File: src/rtl/aes_sched_pkg.sv
// Shared types, sizes and byte-lane helpers for the AES block scheduler.
// Byte 0 of a block sits in the most significant lane, which is the core's [0:7].
package aes_sched_pkg;

  localparam int unsigned BLOCK_BYTES = 16;
  localparam int unsigned BYTE_W      = 8;
  localparam int unsigned BLOCK_W     = BYTE_W * BLOCK_BYTES;
  localparam int unsigned IDX_W       = $clog2(BLOCK_BYTES);

  typedef enum logic [1:0] {FILL, START, WAIT, DRAIN} sched_state_t;

  // {~idx, 3'b000} is the lsb of lane idx when lane 0 is the top byte.
  function automatic logic [BYTE_W-1:0] get_byte(input logic [BLOCK_W-1:0] blk,
                                                 input logic [IDX_W-1:0]   idx);
    return blk[{~idx, 3'b000} +: BYTE_W];
  endfunction

  function automatic logic [BLOCK_W-1:0] put_byte(input logic [BLOCK_W-1:0] blk,
                                                  input logic [IDX_W-1:0]   idx,
                                                  input logic [BYTE_W-1:0]  b);
    logic [BLOCK_W-1:0] r;
    r = blk;
    r[{~idx, 3'b000} +: BYTE_W] = b;
    return r;
  endfunction

endpackage

File: src/rtl/flex_counter.sv
// Rollover counter: counts 0..rollover_val_i then wraps to 0; clear wins over enable.
// rollover_flag_o is high while the count sits at rollover_val_i.
module flex_counter #(
  parameter int unsigned Width = 4
) (
  input  logic             clk_i,
  input  logic             rst_ni,
  input  logic             clear_i,
  input  logic             count_enable_i,
  input  logic [Width-1:0] rollover_val_i,
  output logic [Width-1:0] count_o,
  output logic             rollover_flag_o
);

  logic [Width-1:0] count_q, count_d;

  always_comb begin
    count_d = count_q;
    if (clear_i) begin
      count_d = '0;
    end else if (count_enable_i) begin
      count_d = (count_q == rollover_val_i) ? '0 : count_q + 1'b1;
    end
  end

  always_ff @(posedge clk_i) begin
    if (!rst_ni) begin
      count_q <= '0;
    end else begin
      count_q <= count_d;
    end
  end

  assign count_o         = count_q;
  assign rollover_flag_o = (count_q == rollover_val_i);

endmodule

File: src/rtl/aes_block_scheduler.sv
// Packs rx bytes into a block, launches it on the AES core, waits for the
// result under a watchdog, then streams the result out byte-serially.
module aes_block_scheduler
  import aes_sched_pkg::*;
#(
  parameter int unsigned TIMEOUT_CYCLES = 64
) (
  input  logic               clk,
  input  logic               n_rst,
  input  logic               rx_valid,
  input  logic [BYTE_W-1:0]  rx_byte,
  output logic               rx_ready,
  input  logic               flush,
  output logic               aes_ready,
  output logic [BLOCK_W-1:0] aes_data,
  input  logic               aes_complete,
  input  logic [BLOCK_W-1:0] aes_result,
  output logic               tx_valid,
  output logic [BYTE_W-1:0]  tx_byte,
  input  logic               tx_ready,
  output logic               busy,
  output logic               error
);

  localparam int unsigned      TMR_W    = $clog2(TIMEOUT_CYCLES + 1);
  localparam logic [IDX_W-1:0] IDX_LAST = IDX_W'(BLOCK_BYTES - 1);
  localparam logic [TMR_W-1:0] TMR_LAST = TMR_W'(TIMEOUT_CYCLES - 1);

  sched_state_t       state_q, state_d;
  logic [BLOCK_W-1:0] in_q, in_d;
  logic [BLOCK_W-1:0] out_q, out_d;
  logic               error_q, error_d;
  logic               rx_ready_q, rx_ready_d;
  logic               aes_ready_q, aes_ready_d;
  logic               tx_valid_q, tx_valid_d;
  logic               busy_q, busy_d;

  logic [IDX_W-1:0] idx;
  logic             idx_last, idx_inc, idx_clear;
  logic [TMR_W-1:0] tmr_cnt;
  logic             tmr_last;
  logic             unused_tmr_cnt;

  logic rx_accept, tx_accept, launch, capture, wd_expire;

  // rx_ready_q gates acceptance so nothing is taken in the cycle leaving reset.
  assign rx_accept = (state_q == FILL) & rx_valid & rx_ready_q;
  assign launch    = (state_q == FILL) &
                     ((rx_accept & idx_last) | (flush & (rx_accept | (idx != '0))));
  assign tx_accept = (state_q == DRAIN) & tx_ready;
  assign capture   = (state_q == WAIT) & aes_complete;
  assign wd_expire = (state_q == WAIT) & ~aes_complete & tmr_last;

  assign idx_inc   = rx_accept | tx_accept;
  assign idx_clear = launch | (state_q == START) | (state_q == WAIT);

  flex_counter #(
    .Width (IDX_W)
  ) u_idx_cnt (
    .clk_i           (clk),
    .rst_ni          (n_rst),
    .clear_i         (idx_clear),
    .count_enable_i  (idx_inc),
    .rollover_val_i  (IDX_LAST),
    .count_o         (idx),
    .rollover_flag_o (idx_last)
  );

  flex_counter #(
    .Width (TMR_W)
  ) u_wdog_cnt (
    .clk_i           (clk),
    .rst_ni          (n_rst),
    .clear_i         (state_q != WAIT),
    .count_enable_i  (state_q == WAIT),
    .rollover_val_i  (TMR_LAST),
    .count_o         (tmr_cnt),
    .rollover_flag_o (tmr_last)
  );

  assign unused_tmr_cnt = ^tmr_cnt;

  always_ff @(posedge clk) begin
    if (!n_rst) begin
      state_q <= FILL;
    end else begin
      state_q <= state_d;
    end
  end

  always_comb begin
    state_d = state_q;
    unique case (state_q)
      FILL:    if (launch) state_d = START;
      START:   state_d = WAIT;
      WAIT: begin
        if (capture) begin
          state_d = DRAIN;
        end else if (wd_expire) begin
          state_d = FILL;
        end
      end
      DRAIN:   if (tx_accept && idx_last) state_d = FILL;
      default: state_d = FILL;
    endcase
  end

  // Outputs are registered from the next state so they line up with state_q.
  always_comb begin
    rx_ready_d  = (state_d == FILL);
    aes_ready_d = (state_d == START);
    tx_valid_d  = (state_d == DRAIN);
    busy_d      = (state_d != FILL);
  end

  always_comb begin
    in_d    = in_q;
    out_d   = out_q;
    error_d = error_q;
    if (rx_accept) in_d = put_byte(in_q, idx, rx_byte);
    if (capture) begin
      out_d = aes_result;
      in_d  = '0;
    end
    if (wd_expire) begin
      in_d    = '0;
      error_d = 1'b1;
    end
  end

  always_ff @(posedge clk) begin
    if (!n_rst) begin
      in_q        <= '0;
      out_q       <= '0;
      error_q     <= 1'b0;
      rx_ready_q  <= 1'b0;
      aes_ready_q <= 1'b0;
      tx_valid_q  <= 1'b0;
      busy_q      <= 1'b0;
    end else begin
      in_q        <= in_d;
      out_q       <= out_d;
      error_q     <= error_d;
      rx_ready_q  <= rx_ready_d;
      aes_ready_q <= aes_ready_d;
      tx_valid_q  <= tx_valid_d;
      busy_q      <= busy_d;
    end
  end

  assign rx_ready  = rx_ready_q;
  assign aes_ready = aes_ready_q;
  assign aes_data  = in_q;
  assign tx_valid  = tx_valid_q;
  assign tx_byte   = tx_valid_q ? get_byte(out_q, idx) : '0;
  assign busy      = busy_q;
  assign error     = error_q;

endmodule
File: config.mk
export PLATFORM = asap7
export DESIGN_NAME = aes_block_scheduler
export DESIGN_NICKNAME = d
export VERILOG_FILES = /design/src/rtl/aes_sched_pkg.sv /design/src/rtl/flex_counter.sv /design/src/rtl/aes_block_scheduler.sv
export SDC_FILE = /design/constraint.sdc
export NUM_CORES = 1
export LEC_CHECK = 0
export ABC_AREA = 1
export ABC_CLOCK_PERIOD_IN_PS = 445
export BUFFER_PORTS_ARGS = -buffer_cell BUFx2_ASAP7_75t_R
export CELL_PAD_IN_SITES_DETAIL_PLACEMENT = 1
export CELL_PAD_IN_SITES_GLOBAL_PLACEMENT = 1
export CORE_ASPECT_RATIO = 1.2
export CORE_MARGIN = 0.5
export CORE_UTILIZATION = 48
export CORNER = TC
export DETAILED_ROUTE_END_ITERATION = 7
export PLACE_DENSITY_LB_ADDON = 0.1
export SLEW_MARGIN = 20
export SYNTH_ARGS = -nofsm -noshare
export SYNTH_HDL_FRONTEND = slang
export SYNTH_SLANG_ARGS = --single-unit
File: constraint.sdc
# times in ps, capacitances in fF
create_clock -name clk -period 445 [get_ports clk]
set_input_delay 44.5 -clock clk [delete_from_list [all_inputs] [get_ports clk]]
set_output_delay 44.5 -clock clk [all_outputs]
set_load 1 [all_outputs]
Yosys cells after proc, flatten, opt, wreduce, memory -nomap -nowiden
Index checks and enable logic that the tools add are counted.
{ "word_totals": {"ff_bits": 274, "inputBits": 142, "output_inout_bits": 141, "word_cells": 58} }
{ "op_classes": {"addsub": 3, "n_eq_ne": 8, "shift": 3, "muxes": 9, "n_bitwise": 17, "n_reduce_logical": 8} }
{ "op_table": {"columns": ["cell", "n"], "rows": [
  ["128-bit bitwise mux", 1],
  ["8-bit by 9-bit variable shift with 128-bit output (first input constant)", 1],
  ["128-bit by 8-bit variable part select with 8-bit output", 1],
  ["8-bit by 9-bit variable part select with 128-bit output", 1],
  ["1-bit AND", 9],
  ["7-bit negator with 9-bit output", 1],
  ["2-bit two-way mux", 4],
  ["8-bit two-way mux", 1],
  ["2-bit one-hot mux with 4 select lines", 1],
  ["7-bit by 1-bit adder with 7-bit output (second input constant)", 1],
  ["7-bit by 6-bit equality test with 1-bit output (second input constant)", 1],
  ["7-bit two-way mux", 1],
  ["2-bit equality test (second input constant)", 3],
  ["1-bit OR", 5],
  ["4-bit by 1-bit adder with 4-bit output (second input constant)", 1],
  ["2-bit by 1-bit equality test with 1-bit output (second input constant)", 2],
  ["4-bit equality test (second input constant)", 1],
  ["2-bit zero test", 2],
  ["4-bit two-way mux", 1],
  ["4-bit NOT", 1],
  ["4-bit nonzero test", 1],
  ["2-bit OR reduction", 2],
  ["3-bit OR reduction", 1],
  ["2-bit inequality test (second input constant)", 1],
  ["other kinds (3)", 4]
]} }

Logic depth before layout (Yosys ltp)
Gate-level depths: netlist (run 1).
{ "depth": {"ltp_word": 10, "depth_mapped": 9, "mapped_depth_nobuf": 8} }

Cells and area by module
From an unflattened synthesis (run 1), not the netlist that was laid out.
{ "unflattened": {"cells_unflattened": 1642, "hier_area_um2": 204.703} }
{ "by_module_without_submodules": {"columns": ["mod", "n_inst", "cells_per_inst", "area_each_um2", "seq_area_each_um2"], "rows": [
  ["aes_block_scheduler", 1, 1558, 193.637, 76.691],
  ["flex_counter at u_wdog_cnt", 1, 53, 6.940, 2.041],
  ["flex_counter at u_idx_cnt", 1, 31, 4.126, 1.166]
]} }

Least setup slack after synthesis (run 1)
No wires, ideal clock.
{ "synth_timing": {"kind": "reg-to-output", "start": "reg u_idx_cnt.count_q[0] (netlist: u_idx_cnt.count_o[0])", "end": "out tx_byte[0]", "t_arrival_ps": 256.3, "required_ps": 400.5, "path_slack_ps": 144.2, "path_stages_with_launch": 10, "path_buffers": 2, "path_cell_list": "DFFHQNx1 BUFx3 INVx2 NAND2x2 BUFx3 NOR2x1 NOR2x1 AOI21x1 NOR2x1 AOI21x1"} }
{ "synth_via": {"elab_chain_cells": 3} }
{ "synth_rtl": {"columns": ["item", "line_no", "rtl"], "rows": [
  ["start, declared", "flex_counter.sv:15", "logic [Width-1:0] count_q, count_d;"],
  ["start signal, assigned", "flex_counter.sv:30", "count_q <= count_d;"],
  ["4-bit NOT", "aes_sched_pkg.sv:15", "return blk[{~idx, 3'b000} +: BYTE_W];"],
  ["128-bit by 8-bit variable part select with 8-bit output", "aes_sched_pkg.sv:15", null],
  ["8-bit two-way mux", "aes_block_scheduler.sv:155", "assign tx_byte = tx_valid_q ? get_byte(out_q, idx) : '0;"],
  ["end, declared", "aes_block_scheduler.sv:19", "output logic [BYTE_W-1:0] tx_byte,"]
]} }
Every way passes these cells.

Worst setup path in the final report (run 1)
{ "layout_timing": {"start": "reg u_idx_cnt.count_q[1] (netlist: u_idx_cnt.count_o[1])", "end": "out tx_byte[7]"} }
The elaborated chain is that of the path after synthesis.

==> impl_metrics.toml, run 1 <==
[outcome]
status = "complete, no violations"

[worst_setup_path]
critPathBufInv = 3
endpoint_kind = "output port"
cp_slowest_cell = "DFFHQNx2"
critPathMaxFanout = 22
path_class = "reg -> out"
startpoint_type = "register"
required_ps = 401
crit_top_cell = "AOI21x1"
cp_top_family = "buffers and inverters"
path_cells = "INVx2 -> BUFx3 -> OAI21x1 -> AOI21x1 -> NOR2x1 -> AOI21x1 -> BUFx2"
slowest_delay_ps = 93
cp.arrival_ps = 384

[drt]
drtIter0Drc = 276
vias_per_cell = 7.035
wl_m3_um = 2593
routedWlPerCell_um = 2.368
wl_m4_um = 362
drt-total-wl_um = 4968
drt-m2-wl_um = 1894
drcViolationCount = 0
drt_first_pass_iters = 4
ant_nets = 0
num_vias = 14760

[cts]
clk_pin_slew_ps = 17
cts_tree = "built"
cts_buffers = 16
cts_max_path_buffers = 3
insertion_delay_ps = 88
cts.sinks = 274
cts_root_buf = "BUFx8"
cts_max_level = 1

[grt]
grt_pass1_vias = 14120
grt-ovfl-total = 0
grt_max_degree = 132
grt_pass1_wl_um = 7590
gr-usage-all-layers = 0.1299

[synthesis]
synth_nets = 1720
ys_seq_area_frac = 0.4011
yosysTopAreaCell = "DFFHQNx1"
synthTopCellsByArea = "DFFHQNx1 (40%), NAND2x1 (11%), NOR2x1 (10%)"
synth_cell_types = 25
avgSynthCellArea_sq_um = 0.1262
syn_area_sq_um = 199.2
yosysWarnings = 1
syn_inst = 1578
synth-seq-cells = 274
synth_top_area_share = 0.4011

[sta]
rsz0062_at_grt = "no"
post-route-min-period_ps = 428.2
skew_ps = 10.69
fin_tns_setup_ps = 0
finalHoldViolations = 0
finalCritPeriodShare = 0.9621
slew_viol_final = 0
setup_slack_ps = 16.85
slew_headroom = 0.3600
worstMarginPinSlew_ps = 204.8
setup_viol = 0
timing.fmax_mhz = 2336

[finish]
syn_to_final_growth_pct = 18.36
diodes = 0
final_common_cell = "BUFx2"
fin_util = 0.5749
final_cell_mix = "BUFx2 (413), DFFHQNx1 (271), NAND2x1 (250)"
fin_nets = 2066
nFillCells = 2987
instances_no_fill = 2098
final_layout_size_suffix_gt1_frac = 0.3449

[placement]
numPortBuffers = 282
placed_cells = 1933
pre_cts_ws_ps = 52.33
dp_hpwl_um = 3431
gp_congestion = 0.5594

[run]
maxCapViolCount = 0

[worst_hold_path]
holdCritPathClass = "in -> reg"

[die]
row_count = 82
die_area_sq_um = 456.9
die_width_um = 19.60
start_util = 0.4858
design.core.area_sq_um = 410.1
die_h_um = 23.32
ios = 283

[power]
max-vdd-ir-drop_mv = 3.547
p_per_area_nw_per_um2 = 6967
leakagePower_nw = 223.1
metrics by stage:
stage	power, mW	instance area (sq um)	hold slack (ps)
global route	1.677	235.8	0.2497
floorplan	1.022	199.2	50.31
global placement	1.068	218.3	51.50
detailed placement	1.069	218.3	52.30
finish	1.643	235.8	2.846
CTS	1.643	235.0	0.1617
synthesized netlist by cell type:
library cell    n
OR3x1          20
AO21x1         90
OR2x2           1
NOR2x1        236
OA21x2         28
NAND2x1       251
XOR2x2          3
BUFx4           1
BUFx2          81
NAND3x1        25
DFFHQNx1      274
OA211x2       128
NAND2x2         7
AND2x2          4
BUFx4f          3
AND2x4          1
NOR2x2         10
AOI21x1       157
INVx3           1
OAI21x1        52
AND3x1         12
INVx2          10
BUFx3          25
BUFx6f          2
INVx1         156
where the power goes:
group	internal, mW	total [mW]	switching (mW)
logic	0.109	0.268	0.160
clock network	0.306	0.572	0.267
registers	0.778	0.802	0.0243
total	1.19	1.64	0.451
worst paths after layout:
path                         start                    end  slack, ps  cells after the start
min                     rx_byte[7]           aes_data[71]          3                      3
max reg2reg   u_idx_cnt.count_o[3]           aes_data[11]         62                      7
min reg2reg  u_wdog_cnt.count_o[5]  u_wdog_cnt.count_o[5]         51                      1
max           u_idx_cnt.count_o[1]             tx_byte[7]         17                      7
state kept, by name, summed over array words and instances, names as in the netlist:
signal,flops
aes_ready,1
out_q,128
u_idx_cnt.count_o,4
busy,1
u_wdog_cnt.count_o,7
state_q,2
aes_data,128
tx_valid,1
rx_ready,1
error,1
worst reg2reg max path, stage by stage, from the launching register on:
cell and delay, ps:
DFFHQNx1 90, NOR2x2 60, NAND2x2 36, INVx3 25, NOR2x2 55, BUFx6f 52, NAND3x1 23, AOI21x1 16
area by class of cell:
class | count | area (sq um) | area share
Clock buffer | 24 | 6.371 | 0.02702
Clock inverter | 4 | 0.4082 | 0.001731
Inverter | 167 | 7.538 | 0.03197
Multi-Input combinational cell | 1026 | 103.2 | 0.4377
Sequential cell | 274 | 79.94 | 0.3391
Tap cell | 164 | 4.782 | 0.02028
Timing Repair Buffer | 439 | 33.53 | 0.1422
routing by layer:
metal  track usage  share of wire  vias to the layer above
M3          0.2879           0.52                      708
M4         0.02678          0.073                      138
M1               -              -                     5796
M7               0              0                        -
M6               0              0                        0
M5         0.02188          0.024                        0
M2          0.2903           0.38                     8117
logic make-up (layout without fill, tap and decap cells):
group | count (synthesis) | in the layout | synth area share
AND/OR/NAND/NOR | 567 | 568 | 0.2634
flip-flops | 274 | 274 | 0.4011
buffers and inverters | 279 | 634 | 0.08190
AO/OA/AOI/OAI | 455 | 455 | 0.2512
XOR/XNOR | 3 | 3 | 0.002415
repair_timing:
item / 4_1_cts / 5_1_grt
endpoints found under the hold margin: 129 / 1
setup buffers: 3 / 2
gates resized for setup: 4 / 2
endpoints found under the setup margin: 8 / 8
gates cloned: 1 / 0
hold buffers: 129 / 1
pin swaps: 1 / 1
No activity file was read; power rests on OpenSTA's default activity.
==> run 2, diff against run 1 <==
- REMOVE_ABC_BUFFERS: not set -> 1
==> impl_metrics.toml, run 2 (synthesis results as in run 1) <==
[die]
ios = 283
start_util = 0.4858
row_count = 82
die_h_um = 23.32
design.core.area_sq_um = 410.1
die_width_um = 19.60
die_area_sq_um = 456.9

[cts]
cts_buffers = 16
cts_max_path_buffers = 3
cts_tree = "built"
insertion_delay_ps = 87
clk_pin_slew_ps = 18
cts_root_buf = "BUFx8"
cts_max_level = 1
cts.sinks = 274

[drt]
drt_first_pass_iters = 4
drt-total-wl_um = 4989
drtIter0Drc = 357
wl_m4_um = 377
drcViolationCount = 0
drt-m2-wl_um = 1878
num_vias = 14830
wl_m3_um = 2617
vias_per_cell = 7.069
ant_nets = 0
routedWlPerCell_um = 2.378

[worst_setup_path]
cp.arrival_ps = 390
path_cells = "INVx2 -> BUFx8 -> NOR2x1 -> OAI21x1 -> AOI21x1 -> NOR2x1 -> AOI21x1 -> BUFx2"
cp_top_family = "buffers and inverters"
slowest_delay_ps = 83
path_class = "reg -> out"
setup.worst_path.start = "u_idx_cnt.count_o[0]"
rr_worst_depth = 7
cp.depth = 8
critPathMaxFanout = 41
endpoint_kind = "output port"
critPathBufInv = 3
required_ps = 401
r2r_end = "u_idx_cnt.count_o[3]"
crit-reg2reg-launch = "u_idx_cnt.count_o[3]"
endpoint = "tx_byte[2]"
startpoint_type = "register"
reg2reg_slack_ps = 61
cp_slowest_cell = "DFFHQNx2"

[finish]
diodes = 0
final_layout_size_suffix_gt1_frac = 0.3449
final_common_cell = "BUFx2"
fin_nets = 2067
final_cell_mix = "BUFx2 (419), DFFHQNx1 (271), NAND2x1 (250)"
syn_to_final_growth_pct = 17.84

[outcome]
status = "complete, no violations"

[power]
leakagePower_nw = 221.3
p_clk_frac = 0.332
p_per_area_nw_per_um2 = 6824
max-vdd-ir-drop_mv = 3.378
power_frac_seq = 0.502
combPwrFrac = 0.167
p_sw_frac = 0.2743
p_switching_mw = 0.4394
p_total_mw = 1.602
p_int_mw = 1.162

[run]
maxCapViolCount = 0

[grt]
grt_pass1_vias = 14390
gr-usage-all-layers = 0.1307
grt-ovfl-total = 0
grt_max_degree = 132
grt_pass1_wl_um = 7624

[sta]
fin_tns_setup_ps = 0
skew_ps = 8.256
slew_viol_final = 0
fin_hold_ws_ps = 2.081
rsz0062_at_grt = "no"
timing.fmax_mhz = 2300
setup_viol = 0
finalHoldViolations = 0
finalCritPeriodShare = 0.9769
post-route-min-period_ps = 434.7
slew_headroom = 0.1495
worstMarginPinSlew_ps = 272.2

[worst_hold_path]
worstHoldStart = "rx_byte[7]"
holdCritPathClass = "in -> reg"

[placement]
gp_congestion = 0.5789
numPortBuffers = 282
dp_hpwl_um = 3363
==> run 2: how the worst min path moves through the flow <==
stage / slack [ps] / cells after the start / end
2_1_floorplan: 48 / 1 / error
3_3_place_gp: 52 / 1 / u_wdog_cnt.count_o[5]
3_5_place_dp: 54 / 1 / u_wdog_cnt.count_o[5]
4_1_cts: 0.1 / 3 / aes_data[66]
5_1_grt: 0.04 / 3 / aes_data[71]
6_report: 2 / 3 / aes_data[39]
==> run 2: tightest hold or removal path, stage by stage <==
cell and delay [ps]:
BUFx2 26, NAND2x1 19, AOI21x1 10
==> run 2: per-stage QoR <==
stage / setup slack, ps / instance area (sq um) / util / instances
2_1_floorplan: -613.4 / 190.4 / - / 1466
3_3_place_gp: 57.06 / 218.4 / 0.5326 / 1935
3_5_place_dp: 50.52 / 218.4 / 0.5326 / 1935
4_1_cts: 2.005 / 234.2 / 0.5711 / 2093
5_1_grt: 0.01013 / 234.7 / 0.5724 / 2098
6_report: 10.29 / 234.7 / 0.5724 / 2098
==> run 2: timing repair <==
action	CTS	global route
endpoints found under the setup margin	8	8
pin swaps	1	1
resized for setup	7	4
hold buffers	130	0
hold endpoints to repair	131	0
gates cloned	1	0
setup buffers	0	5
==> run 2: routing by layer <==
| metal | up-vias | share of wire | global-route usage |
|---|---|---|---|
| M7 | - | 0 | 0 |
| M1 | 5797 | - | - |
| M3 | 748 | 0.52 | 0.2935 |
| M2 | 8154 | 0.38 | 0.2857 |
| M5 | 0 | 0.023 | 0.02196 |
| M6 | 0 | 0 | 0 |
| M4 | 132 | 0.076 | 0.02857 |
==> run 2: power groups by stage <==
stage,logic (mW),clock network [mW],registers (mW)
detailed placement,0.240,0,0.830
global placement,0.240,0,0.829
finish,0.267,0.531,0.804
CTS,0.262,0.533,0.806
global route,0.279,0.555,0.804
floorplan,0.201,0,0.834
==> run 2: layout make-up <==
cell class / count / area, sq um
clock buffers: 27 / 6.051
inverters: 167 / 7.552
fillers: 3092 / 175.3
multi-input cells: 1026 / 103.2
well taps: 164 / 4.782
repair buffers: 440 / 33.21
flip-flops and latches: 274 / 79.94
==> run 3, diff against run 2 <==
- SYNTH_HIERARCHICAL: not set -> 1
- SYNTH_MINIMUM_KEEP_SIZE: not set -> 0
==> impl_metrics.toml, run 3 <==
[outcome]
status = "complete, no violations"

[cts]
insertion_delay_ps = 85
cts_max_level = 1
cts_root_buf = "BUFx8"
clk_pin_slew_ps = 16
cts_max_path_buffers = 3
cts_buffers = 16
cts_tree = "built"
cts.sinks = 274

[placement]
dp_hpwl_um = 3587
gp_congestion = 0.5558
pre_cts_ws_ps = 47.48
numPortBuffers = 282

[drt]
drt_first_pass_iters = 4
num_vias = 15040
drt-total-wl_um = 5096
wl_m4_um = 389
ant_nets = 0
highest_layer = "M5"
drcViolationCount = 0
wl_m3_um = 2623
routedWlPerCell_um = 2.328
drt-m2-wl_um = 1948
vias_per_cell = 6.869
drtIter0Drc = 193

[worst_setup_path]
critPathMaxFanout = 18
cp.arrival_ps = 386
endpoint_kind = "output port"
path_class = "reg -> out"
required_ps = 401
slowest_delay_ps = 77
cp_top_family = "buffers and inverters"
path_cells = "INVx4 -> BUFx6f -> NOR2x1 -> BUFx4f -> AOI22x1 -> AOI21x1 -> NOR2x1 -> AOI21x1 -> BUFx2"
critPathBufInv = 4
startpoint_type = "register"
cp_slowest_cell = "DFFHQNx2"

[sta]
slew_headroom = 0.2785
setup_viol = 0
skew_ps = 6.602
setup_slack_ps = 14.15
finalHoldViolations = 0
timing.fmax_mhz = 2321
worstMarginPinSlew_ps = 230.9
rsz0062_at_grt = "no"
slew_viol_final = 0
finalCritPeriodShare = 0.9682
post-route-min-period_ps = 430.9

[finish]
final_layout_size_suffix_gt1_frac = 0.4098
final_common_cell = "BUFx2"
final_cell_mix = "BUFx2 (416), INVx1 (301), OA21x2 (278)"
nFillCells = 3197
fin_nets = 2157
diodes = 0
syn_to_final_growth_pct = 18.03
fin_util = 0.5736

[grt]
grt-ovfl-total = 0
grt_max_degree = 130
gr-usage-all-layers = 0.1304
grt_pass1_vias = 14740
grt_pass1_wl_um = 7778

[die]
ios = 283
die_h_um = 23.62
row_count = 83
die_area_sq_um = 468.8
die_width_um = 19.85
design.core.area_sq_um = 421.1
start_util = 0.4860

[power]
p_total_mw = 1.580
p_per_area_nw_per_um2 = 6541
leakagePower_nw = 231.3
max-vdd-ir-drop_mv = 3.281

[synthesis]
avgSynthCellArea_sq_um = 0.1247
syn_area_sq_um = 204.7
syn_inst = 1641
yosysWarnings = 34

[worst_hold_path]
holdCritPathClass = "in -> reg"

[run]
maxCapViolCount = 0
run 3: layer usage:
metal	track usage	up-vias
M1	-	5976
M2	0.2894	8177
M3	0.2898	730
M4	0.02429	153
M5	0.02490	0
M6	0	0
M7	0	-
run 3: final timing paths:
check                       start      endpoint  slack (ps)  cells past startpoint
max          u_idx_cnt/count_o[1]    tx_byte[6]          14                      9
min                    rx_byte[7]   aes_data[7]           4                      3
max reg2reg            state_q[1]  aes_data[44]          60                      7
min reg2reg          aes_data[67]  aes_data[67]          58                      1
run 3: per-stage QoR:
step	setup TNS [ps]	hold slack, ps	instance area [sq um]	instances
2_1_floorplan	-131230	47.59	195.6	1538
3_3_place_gp	0	58.30	224.6	2019
3_5_place_dp	0	57.69	224.6	2019
4_1_cts	0	0.6858	240.4	2177
5_1_grt	0	0.2606	241.6	2189
6_report	0	4.476	241.6	2189
run 3: what timing repair did:
| item | in CTS | in global routing |
|---|---|---|
| pin swaps | 0 | 1 |
| resized for setup | 6 | 4 |
| endpoints found under the hold margin | 131 | 2 |
| setup buffers | 2 | 10 |
| hold buffers | 130 | 2 |
| endpoints found under the setup margin | 8 | 8 |
| gates cloned | 0 | 0 |
run 3: area by class of cell:
type	instances	area, sq um	share of cell area
multi-input cells	935	101.0	0.4182
flip-flops and latches	274	79.91	0.3308
repair buffers	459	34.92	0.1446
inverters	318	14.32	0.05927
clock buffers	25	5.992	0.02481
well taps	166	4.841	0.02004
tie cells	11	0.4811	0.001992
clock inverters	1	0.07290	0.0003018
run 3: where the power goes:
part	leakage [nW]	internal, mW	switching [mW]
clock network	9.18	0.278	0.255
registers	60.2	0.771	0.00888
logic	162	0.112	0.156
run 3: worst register-to-register path: cells and delay by family (launching register included):
kind,cells,stage delay (ps)
AND/OR/NAND/NOR,4,195
buffers and inverters,2,93
AO/OA/AOI/OAI,1,13
flip-flops,1,72
